===== src/rtl/issue_scheduler.sv =====
// Issue-stage interlock: holds a decoded control word until its sources are clear of
// in-flight destinations and the multiplier is free. Optional macro: FORWARD_EN.
module issue_scheduler #(
  parameter int PIPE_DEPTH = 3,
  parameter int MUL_LAT    = 4,
  parameter int CNT_W      = 16
) (
  input  logic             clk,
  input  logic             rst,
  input  logic [31:0]      ctrl_in,
  input  logic             ctrl_valid,
  output logic             ctrl_ready,
  output logic [31:0]      issue_ctrl,
  output logic             issue_valid,
  output logic [CNT_W-1:0] stall_count
);

  localparam int MC_W = (MUL_LAT > 1) ? $clog2(MUL_LAT) : 1;

  localparam logic [0:0] S_IDLE     = 1'b0;
  localparam logic [0:0] S_MUL_BUSY = 1'b1;

  typedef struct packed {
    logic       v;
    logic [4:0] rd;
    logic       ld;
  } sb_t;

  logic                  wr_regfile, alu_imm, d_sel, cs, wr;
  logic [4:0]            rs, rt, rd;
  logic                  rt_used, dst_vld;
  logic                  hazard, accept;

  logic [0:0]            state_q, state_d;
  logic [MC_W-1:0]       mul_cnt_q, mul_cnt_d;
  sb_t [PIPE_DEPTH-1:0]  sb_q, sb_d;
  logic [PIPE_DEPTH-1:0] hit, chk, ld_vec;
  logic [31:0]           issue_ctrl_q;
  logic                  issue_valid_q;
  logic [CNT_W-1:0]      stall_q;
  logic                  unused_ld;

  assign wr_regfile = ctrl_in[22];
  assign rs         = ctrl_in[21:17];
  assign rt         = ctrl_in[16:12];
  assign rd         = ctrl_in[11:7];
  assign alu_imm    = ctrl_in[6];
  assign d_sel      = ctrl_in[5];
  assign cs         = ctrl_in[2];
  assign wr         = ctrl_in[1];

  // rt is read by R-type ops and as store data; for loads it is only a destination.
  assign rt_used = ~alu_imm | (cs & wr);
  assign dst_vld = wr_regfile & (rd != 5'd0);

  for (genvar g = 0; g < PIPE_DEPTH; g++) begin : g_hit
    assign hit[g]    = sb_q[g].v & ((rs == sb_q[g].rd) | (rt_used & (rt == sb_q[g].rd)));
    assign ld_vec[g] = sb_q[g].ld;
  end

  // The load flag only matters to the compare when forwarding covers everything else.
  assign unused_ld = ^ld_vec;

`ifdef FORWARD_EN
  always_comb begin
    chk    = '0;
    chk[0] = sb_q[0].ld;
  end
`else
  assign chk = '1;
`endif

  assign hazard     = ctrl_valid & |(hit & chk);
  assign ctrl_ready = ~rst & (state_q == S_IDLE) & ~hazard;
  assign accept     = ctrl_valid & ctrl_ready;

  always_comb begin
    sb_d = sb_q;
    for (int i = PIPE_DEPTH - 1; i > 0; i--) sb_d[i] = sb_q[i-1];
    sb_d[0].v  = accept & dst_vld;
    sb_d[0].rd = rd;
    sb_d[0].ld = cs & ~wr;
  end

  always_comb begin
    state_d   = state_q;
    mul_cnt_d = mul_cnt_q;
    case (state_q)
      S_IDLE: begin
        if (accept && d_sel && (MUL_LAT > 1)) begin
          state_d   = S_MUL_BUSY;
          mul_cnt_d = MC_W'(MUL_LAT - 1);
        end
      end
      default: begin
        if (mul_cnt_q <= MC_W'(1)) begin
          state_d   = S_IDLE;
          mul_cnt_d = '0;
        end else begin
          mul_cnt_d = mul_cnt_q - MC_W'(1);
        end
      end
    endcase
  end

  always_ff @(posedge clk) begin
    if (rst) begin
      state_q       <= S_IDLE;
      mul_cnt_q     <= '0;
      sb_q          <= '0;
      issue_ctrl_q  <= '0;
      issue_valid_q <= 1'b0;
      stall_q       <= '0;
    end else begin
      state_q       <= state_d;
      mul_cnt_q     <= mul_cnt_d;
      sb_q          <= sb_d;
      issue_ctrl_q  <= accept ? ctrl_in : 32'h0;
      issue_valid_q <= accept;
      // A cycle blocked by both a hazard and the multiplier still counts once.
      if (ctrl_valid && !ctrl_ready && (stall_q != {CNT_W{1'b1}}))
        stall_q <= stall_q + CNT_W'(1);
    end
  end

  assign issue_ctrl  = issue_ctrl_q;
  assign issue_valid = issue_valid_q;
  assign stall_count = stall_q;

endmodule


===== config.mk =====
export PLATFORM = asap7
export DESIGN_NAME = issue_scheduler
export DESIGN_NICKNAME = d
export VERILOG_FILES = /design/src/rtl/issue_scheduler.sv
export SDC_FILE = /design/constraint.sdc
export NUM_CORES = 1
export LEC_CHECK = 0
export ABC_AREA = 1
export BUFFER_PORTS_ARGS = -buffer_cell BUFx4_ASAP7_75t_R
export CAP_MARGIN = 20
export CORE_MARGIN = 1
export CORE_UTILIZATION = 56
export CORNER = BC
export DETAILED_ROUTE_END_ITERATION = 8
export GPL_TIMING_DRIVEN = 0
export PLACE_DENSITY = 0.79
export REMOVE_ABC_BUFFERS = 1
export SETUP_SLACK_MARGIN = 10.0
export SLEW_MARGIN = 20
export SYNTH_ARGS = -nofsm -noshare
export SYNTH_HDL_FRONTEND = slang
export SYNTH_SLANG_ARGS = --single-unit

===== constraint.sdc =====
# times in ps, capacitances in fF
create_clock -name clk -period 260 [get_ports clk]
set_input_delay 78 -clock clk [delete_from_list [all_inputs] [get_ports clk]]
set_output_delay 78 -clock clk [all_outputs]
set_load 1 [all_outputs]

======== Word level (Yosys, flattened, before mapping) ========
Index checks and enable logic that the tools add are counted.
storage, ports and cells
  register bits ........................... 70
  bits of input ports ..................... 35
  output and inout bits ................... 50
  word-level logic and storage cells ...... 57
operators by class
  add/sub/neg operators ................... 2
  magnitude comparators ................... 1
  equal/unequal tests ..................... 7
  muxes and demuxes ....................... 6
  bitwise gates (word level) .............. 22
  reduce and logical (&&, ||, !) cells .... 8
operators with widths
  kind                                                                              number
  5-bit equality test                                                               6
  16-bit by 1-bit adder with 16-bit output, second input constant                   1
  16-bit != test, second input constant                                             1
  1-bit AND                                                                         13
  2-bit two-way mux                                                                 3
  1-bit inverter                                                                    5
  5-bit nonzero test                                                                1
  1-bit bitwise OR                                                                  4
  1-bit logical AND                                                                 3
  1-bit two-way mux                                                                 3
  3-bit OR reduction                                                                1
  2-bit by 1-bit less-or-equal comparator with 1-bit output, second input constant  1
  2-bit nonzero test                                                                1
  2-bit OR reduction                                                                1
  2-bit by 1-bit subtractor with 2-bit output, second input constant                1
  1-bit zero test                                                                   1

======== Depth between registers and ports, before layout ========
Gate-level depths: netlist (run 1).
  depth after elaboration ................. 13
  mapped depth ............................ 11
  mapped depth without buffers ............ 10

======== Worst setup path before layout (run 1) ========
OpenSTA, ideal clock, no wires.
  kind .................................... input port to output port
  start ................................... input ctrl_in[20]
  end ..................................... output ctrl_ready
  arrival ................................. 176.0 ps
  required time ........................... 182.0 ps
  setup slack ............................. 6.0 ps
  stages on the path ...................... 7
  path buffers ............................ 1
  path through ............................ BUFx6f > XNOR2x2 > NOR2x1 > NAND3x1 > AOI21x1 > NOR3x1 > OA21x2
on the way
  word-level cells in the longest chain between the ends .. 7
  elaborated cells between the ends (all ways) .. 13
  classes of those cells .................. eq/ne (3); bitwise (9); reduce/logical (1)
RTL lines
  what                  RTL line  text
  start: declaration    10        input logic [31:0] ctrl_in,
  5-bit equality test   57        assign hit[g] = sb_q[g].v & ((rs == sb_q[g].rd) | (rt_used & (rt == sb_q[g].rd)));
  1-bit bitwise OR      57
  1-bit AND             57
  3-bit OR reduction *  73        assign hazard = ctrl_valid & |(hit & chk);
  1-bit AND *           73
  1-bit inverter *      74        assign ctrl_ready = ~rst & (state_q == S_IDLE) & ~hazard;
  1-bit AND *           74
  end: declaration      12        output logic ctrl_ready,
Mark *: on every way between the ends. The rest lies on a longest branch, timed or not.

======== Final worst setup path (run 1) ========
  start ................................... register sb_q (netlist bit sb_d[17])
  end ..................................... output ctrl_ready
on the way
  word-level cells in the longest chain between the ends .. 8
  elaborated cells between the ends (all ways) .. 9
  classes of those cells .................. eq/ne (2); bitwise (6); reduce/logical (1)
RTL lines
  what                      RTL line  text
  start: declaration        36        sb_t [PIPE_DEPTH-1:0] sb_q, sb_d;
  start signal: assignment  110       sb_q <= '0;
  start signal: assignment  117       sb_q <= sb_d;
  5-bit equality test       57
  1-bit AND                 57
  1-bit bitwise OR *        57
  1-bit AND *               57
  3-bit OR reduction *      73
  1-bit AND *               73
  1-bit inverter *          74
  1-bit AND *               74
Marked as above.

==> results.md, run 1 <==
* Routed wire length at around 860 um
* DIE AREA at around 140 sq um
* GRT Total Usage at about 8.2%
* Worst-Skew Late Latency at slightly above 50 ps
* RSZ-0062 raised after global routing: yes
* CTS tree: done
* Port bufs at 84
* Initial Util at 57.85%
* Final Wtd Congestion at around 0.51
* Final setup viols at 31
* Vias/cell at between 5 and 6
* I/O Pins at 85
* GR Overflow Total at 0
* Fin. max-slew vios at 0
* Commonest non-fill, non-tap cell in the layout: BUFx4
* Routed wire per std cell at approximately 1.6 um
* # rows at 35
* TritonCTS buffer count at 9
* Sequential fraction of the synthesis area at about two fifths
* H-Tree Depth at 3
* Netlist cell types at 28
* Die width at about 12 um
* Worst r2r src: sb_d[15]
* # clock sinks at 70
* Least-Margin Pin Slew at roughly 170 ps
* Final period utilization at 113.4%
* Total internal power at 0.6322 mW
* Max Clk Rate at ~3400 MHz
* Via count at ~3200
* Fin nets at between 500 and 600
* Reg2Reg Capture Point: sb_d[13]
* WHS Endpoint: sb_d[20]
* Yosys reg bits at 70
* Crit Path Max Fanout at 4
* Largest net degree at the start of global routing at 36
* Hold Path Class: reg -> reg
* Clock network power share at approximately 36%
* Core ar. at around 91 sq um
* Part of the power in combinational logic at between 10% and 20%
* Vias in the first global route at roughly 3200
* Critical path capture point type: primary output
* Worst Hold Launch: sb_d[13]
* Sequential Power Share at a little under half
* Psw at ~0.27 mW
* Cell taking the most area after synthesis: DFFHQNx1
* Worst Clk Skew at between 5 and 6 ps
* DRC violations left at 0
* Failing checks: negative setup slack
* Critical path type: reg -> out
* Hold Vio Cnt, Final at 0
* PwrDens at approximately 14000 mW/mm^2
* # diodes at 0
* P_leak at roughly 44 nW
* Initial DRC count at 70
* CTS Buffer Depth at 2
* Share of layout cells above drive strength 1 at between 40% and 50%
* Status: finished with violations
* Yosys warning count at 1
* Worst vdd ir at 0.005003 V
* Post-DP HPWL at 645.8 um
* Switching part of the total at 29.95%
* CTS Hold Bufs at 0
* P&R area growth vs syn at 25.86%
* First-pass GRT wire length at ~1400 um
* R2R Setup Slk at -11 ps
* Reg area at between 20 and 25 sq um
* Multi-input logic area at roughly 28 sq um
* Max-cap viol count at 0
* Pre-CTS setup slack at -54.43 ps
* Clock transition at path regs at 37 ps
* Crit path required time at 182 ps
* Worst Path Arrival at roughly 220 ps
* Final min period at just under 300 ps
* Design Power at 0.9025 mW
* Height of the die at between 10 and 15 um
* DRT Pass-1 Iters at 3
* Commonest cells after routing, fill and taps aside: 83 x BUFx4, 65 x DFFHQNx1, 62 x INVx1
* Fill cells at 450
* Synth area leaders: DFFHQNx1 39%, XOR2x2 12%, NAND3x1 6.4%, AND2x2 6.3%, NOR2x1 5.8%
* Mapped Area at between 50 and 60 sq um
* Slew headroom at 46.66%
* CTS Root Cell: BUFx2
* Worst setup SP type: flip-flop
* Proportion of netlist area held by the largest area contributor at between 30% and 40%
* Hold path depth at 1
* Final ANT Viol Nets at 0
* Mapped Cells at between 300 and 400
* Syn_area_per_cell at ~0.14 sq um
* Setup ws final at -34.82 ps
* R2R cell count at 8
==> Yosys cell counts, drive strengths merged <==
library cell,count
XNOR2,13
AOI21,23
OA21,2
NAND3,21
NOR2,37
NAND2,24
INV,64
OAI21,20
XOR2,41
OR5,1
AND3,5
BUF,11
AND2,40
DFFHQN,70
NOR3,6
AO21,1
==> registers in the layout (all words and copies together) (netlist names) <==
name	flops
issue_ctrl	32
issue_valid	1
sb_d	12
sb_q	6
state_q	1
stall_count	16
mul_cnt_q	2
==> critical path: stages (launching register included) <==
cell,delay (ps)
DFFHQNx2,54
XOR2x2,30
NAND2x2,7
NOR2x1,8
NAND2x1,8
AOI21x1,11
NOR3x1,13
OA21x2,21
BUFx6f,12
==> worst max-delay path by stage <==
stage                startpoint      endpoint  slack [ps]
floorplan           ctrl_in[17]  mul_cnt_q[1]          -5
global placement    ctrl_in[17]  mul_cnt_q[1]         -52
detailed placement  ctrl_in[17]  mul_cnt_q[1]         -54
CTS                    sb_d[17]    ctrl_ready         -34
global route           sb_d[15]    ctrl_ready         -43
finish                 sb_d[17]    ctrl_ready         -35
==> power groups by stage <==
stage / clock network [mW] / logic, mW / registers, mW
after floorplan: 0 / 0.0894 / 0.443
after global placement: 0 / 0.142 / 0.443
after detailed placement: 0 / 0.144 / 0.444
after CTS: 0.323 / 0.149 / 0.429
after global routing: 0.336 / 0.157 / 0.429
final: 0.322 / 0.152 / 0.429
==> cell families after synthesis <==
family,synth area share [%]
flip-flops,38.63
AO/OA/AOI/OAI,10.04
buffers and inverters,7.864
AND/OR/NAND/NOR,26.96
XOR/XNOR,16.50
==> cell type report <==
class / count / area share, %
clock inverters: 6 / 2.149
repair buffers: 100 / 15.41
clock buffers: 10 / 1.644
flip-flops and latches: 70 / 30.80
multi-input cells: 234 / 42.60
inverters: 64 / 4.319
well taps: 70 / 3.070
==> metrics by stage <==
step / utilization, % / cells / hold WS, ps / TNS (ps) / cell area [sq um]
after floorplan: - / 368 / 37.37 / -35.25 / 51.55
after global placement: 68.06 / 522 / 38.63 / -2254 / 62.17
after detailed placement: 68.22 / 523 / 39.58 / -2232 / 62.31
after CTS: 72.10 / 548 / 40.09 / -100.8 / 65.86
after global routing: 72.80 / 554 / 37.25 / -600.2 / 66.50
final: 72.80 / 554 / 40.30 / -142.1 / 66.50
==> repair_timing <==
action,4_1_cts,5_1_grt
resized for setup,8,0
setup buffers,9,6
endpoints found under the setup margin,52,54
pin swaps,4,5
==> layer usage <==
metal / track usage, % / vias to the layer above / part of all wire (%) / routed length (um)
M1: - / 1340 / - / -
M5: 4.139 / 0 / 6.0 / 52
M3: 15.61 / 167 / 47 / 405
M2: 16.87 / 1660 / 37 / 320
M7: 0 / - / 0 / 0
M4: 3.704 / 61 / 9.4 / 81
M6: 0 / 0 / 0 / 0
Note: power is estimated with default switching activity, not from simulation.
==> inputs of run 2 (changes only) <==
Settings changed: BUFFER_PORTS_ARGS -buffer_cell BUFx4_ASAP7_75t_R to default, CORE_UTILIZATION 56 to 60, DONT_BUFFER_PORTS from default to 1, PLACE_DENSITY 0.79 to 0.75, SKIP_LAST_GASP from default to 1, SLEW_MARGIN 20 to 40.
==> results.md, run 2 (synthesis gave the netlist of run 1 again) <==
* Status: finished with violations
* Failing checks: negative setup slack
* Design Power at 0.8771 mW
* Family with the most delay on the worst path: flip-flops
* Clock transition at path regs at approximately 30 ps
* Psw at ~0.22 mW
* Worst-Skew Late Latency at approximately 48 ps
* Share of layout cells above drive strength 1 at between 30% and 40%
* DRC violations left at 0
* Commonest cells after routing, fill and taps aside: 65 x DFFHQNx1, 62 x INVx1, 38 x XOR2x2, 38 x AND2x2, 35 x NOR2x1
* Least-Margin Pin Slew at ~110 ps
* Initial DRC count at 60
* CTS Buffer Depth at 2
* Hold Vio Cnt, Final at 0
* Final setup TNS at -18.08 ps
* DIE AREA at around 130 sq um
* P_leak at between 30 and 40 nW
* Routed wire length at roughly 780 um
* Clock network power share at 39.0%
* Worst r2r src: sb_d[17]
* CTS tree: done
* Height of the die at between 10 and 15 um
* Critical path type: reg -> out
* R2R cell count at 10
* Crit path required time at roughly 180 ps
* TritonCTS buffer count at 9
* Bufs and invs on worst path at 0
* Crit Path Max Fanout at 3
* # diodes at 0
* Routed wire per std cell at about 1.6 um
* Switching part of the total at around 25%
* Port bufs at 0
* Hold path depth at 1
* GRT Total Usage at about 7.6%
* DRT Pass-1 Iters at 3
* Worst setup SP type: flip-flop
* Final setup viols at 1
* Worst vdd ir at 0.004516 V
* Final ANT Viol Nets at 0
* Hold Path Class: in -> reg
* Final Instance Area at roughly 58 sq um
* Commonest non-fill, non-tap cell in the layout: DFFHQNx1
* Worst Path Arrival at 200 ps
* First-pass GRT wire length at around 1200 um
* CP max stage cell: DFFHQNx1
* Vias in the first global route at about 2800
* Slowest stage delay, CP at 49 ps
* P&R area growth vs syn at 9.713%
* H-Tree Depth at 3
* Slew headroom at roughly two thirds
* CTS Root Cell: BUFx2
* Core ar. at between 80 and 90 sq um
* Final period utilization at 107.0%
* I/O Pins at between 80 and 90
* Reg2Reg Capture Point: state_q
* Multi-input logic area at around 29 sq um
* Post-DP HPWL at 582 um
* Largest net degree at the start of global routing at 36
* RSZ-0062 raised after global routing: yes
* Total internal power at between 0.6 and 0.7 mW
* Fill cells at around 400
* GR Overflow Total at 0
* PwrDens at around 15000 mW/mm^2
* # clock sinks at 70
* Max Clk Rate at about 3600 MHz
* Part of the power in combinational logic at between 10% and 20%
* Vias/cell at approximately 6.0
* WHS Endpoint: stall_count[4]
* Max reg flops at 32
* R2R Setup Slk at 14 ps
* Initial Util at approximately 62%
* Sequential Power Share at between 40% and 50%
* Worst hold slack at roughly 21 ps
* Final min period at about 280 ps
* Worst Clk Skew at roughly 4.7 ps
* Fin. max-slew vios at 0
* Via count at approximately 2900
* Setup ws final at -18.08 ps
* Critical path cell sequence: XOR2x2 > NAND2x2 > NOR2x1 > NAND2x1 > AOI21x1 > NOR3x1 > OA21x2
* # rows at 34
* Area after DPL at roughly 54 sq um
* Die width at 11.38 um
* Worst Hold Launch: rst
* Reg area at around 20 sq um
* Final Wtd Congestion at approximately 0.54
* Critical path capture point type: primary output
* Fin nets at 435
* Max-cap viol count at 0
* CTS Hold Bufs at 0
-- run 2: cell count changes in the layout (fill, tap and decap cells not counted), sizes merged --
cell	before	now
BUF	110	34
CKINVDC	3	0
-- run 2: worst max-delay path by stage --
| stage | start | endpoint | slack, ps | cells after the start |
|---|---|---|---|---|
| finish | sb_d[16] | ctrl_ready | -18 | 7 |
| global route | sb_d[16] | ctrl_ready | -26 | 7 |
| CTS | sb_q[15] | ctrl_ready | -19 | 7 |
| detailed placement | ctrl_in[17] | mul_cnt_q[1] | -31 | 9 |
| global placement | ctrl_in[17] | mul_cnt_q[1] | -29 | 9 |
| floorplan | ctrl_in[17] | mul_cnt_q[1] | -5 | 9 |
-- run 2: final cells by class --
cell class                 count  share of cell area (%)
timing repair buffer          21                   3.471
clock inverter                 3                  0.5785
sequential                    70                   35.34
multi-input combinational    234                   49.20
clock buffer                  13                   3.043
inverter                      64                   4.955
tap                           68                   3.421
-- run 2: metrics by stage --
step                      util (%)  cells  setup slack (ps)
after floorplan                  -    368            -4.817
after global placement       62.43    436            -29.05
after detailed placement     62.60    437            -30.99
after CTS                    66.75    466            -18.69
after global routing         67.60    473            -25.99
final                        67.60    473            -18.08
-- run 2: layer usage --
metal	global-route usage (%)	vias up	wire length (um)
M7	0	-	0
M5	4.801	0	67
M2	15.44	1459	279
M3	13.77	159	334
M1	-	1180	-
M6	0	0	0
M4	3.833	60	93
-- run 2: worst reg2reg max path: cells and delay by family (launching register included) --
kind / cells / stage delay (ps)
buffers and inverters: 2 / 31
XOR/XNOR: 1 / 23
AO/OA/AOI/OAI: 2 / 55
flip-flops: 1 / 47
AND/OR/NAND/NOR: 5 / 89
-- run 2: power by group through the flow --
stage	combinational, mW	clock, mW	sequential [mW]
2_1_floorplan	0.0894	0	0.443
3_3_place_gp	0.0949	0	0.443
3_5_place_dp	0.0967	0	0.444
4_1_cts	0.103	0.344	0.427
5_1_grt	0.111	0.358	0.428
6_report	0.107	0.342	0.427
-- run 2: repair_timing --
action,CTS,global route
setup endpoints to repair,51,21
setup buffers,13,7
pin swaps,4,10
resized for setup,7,1
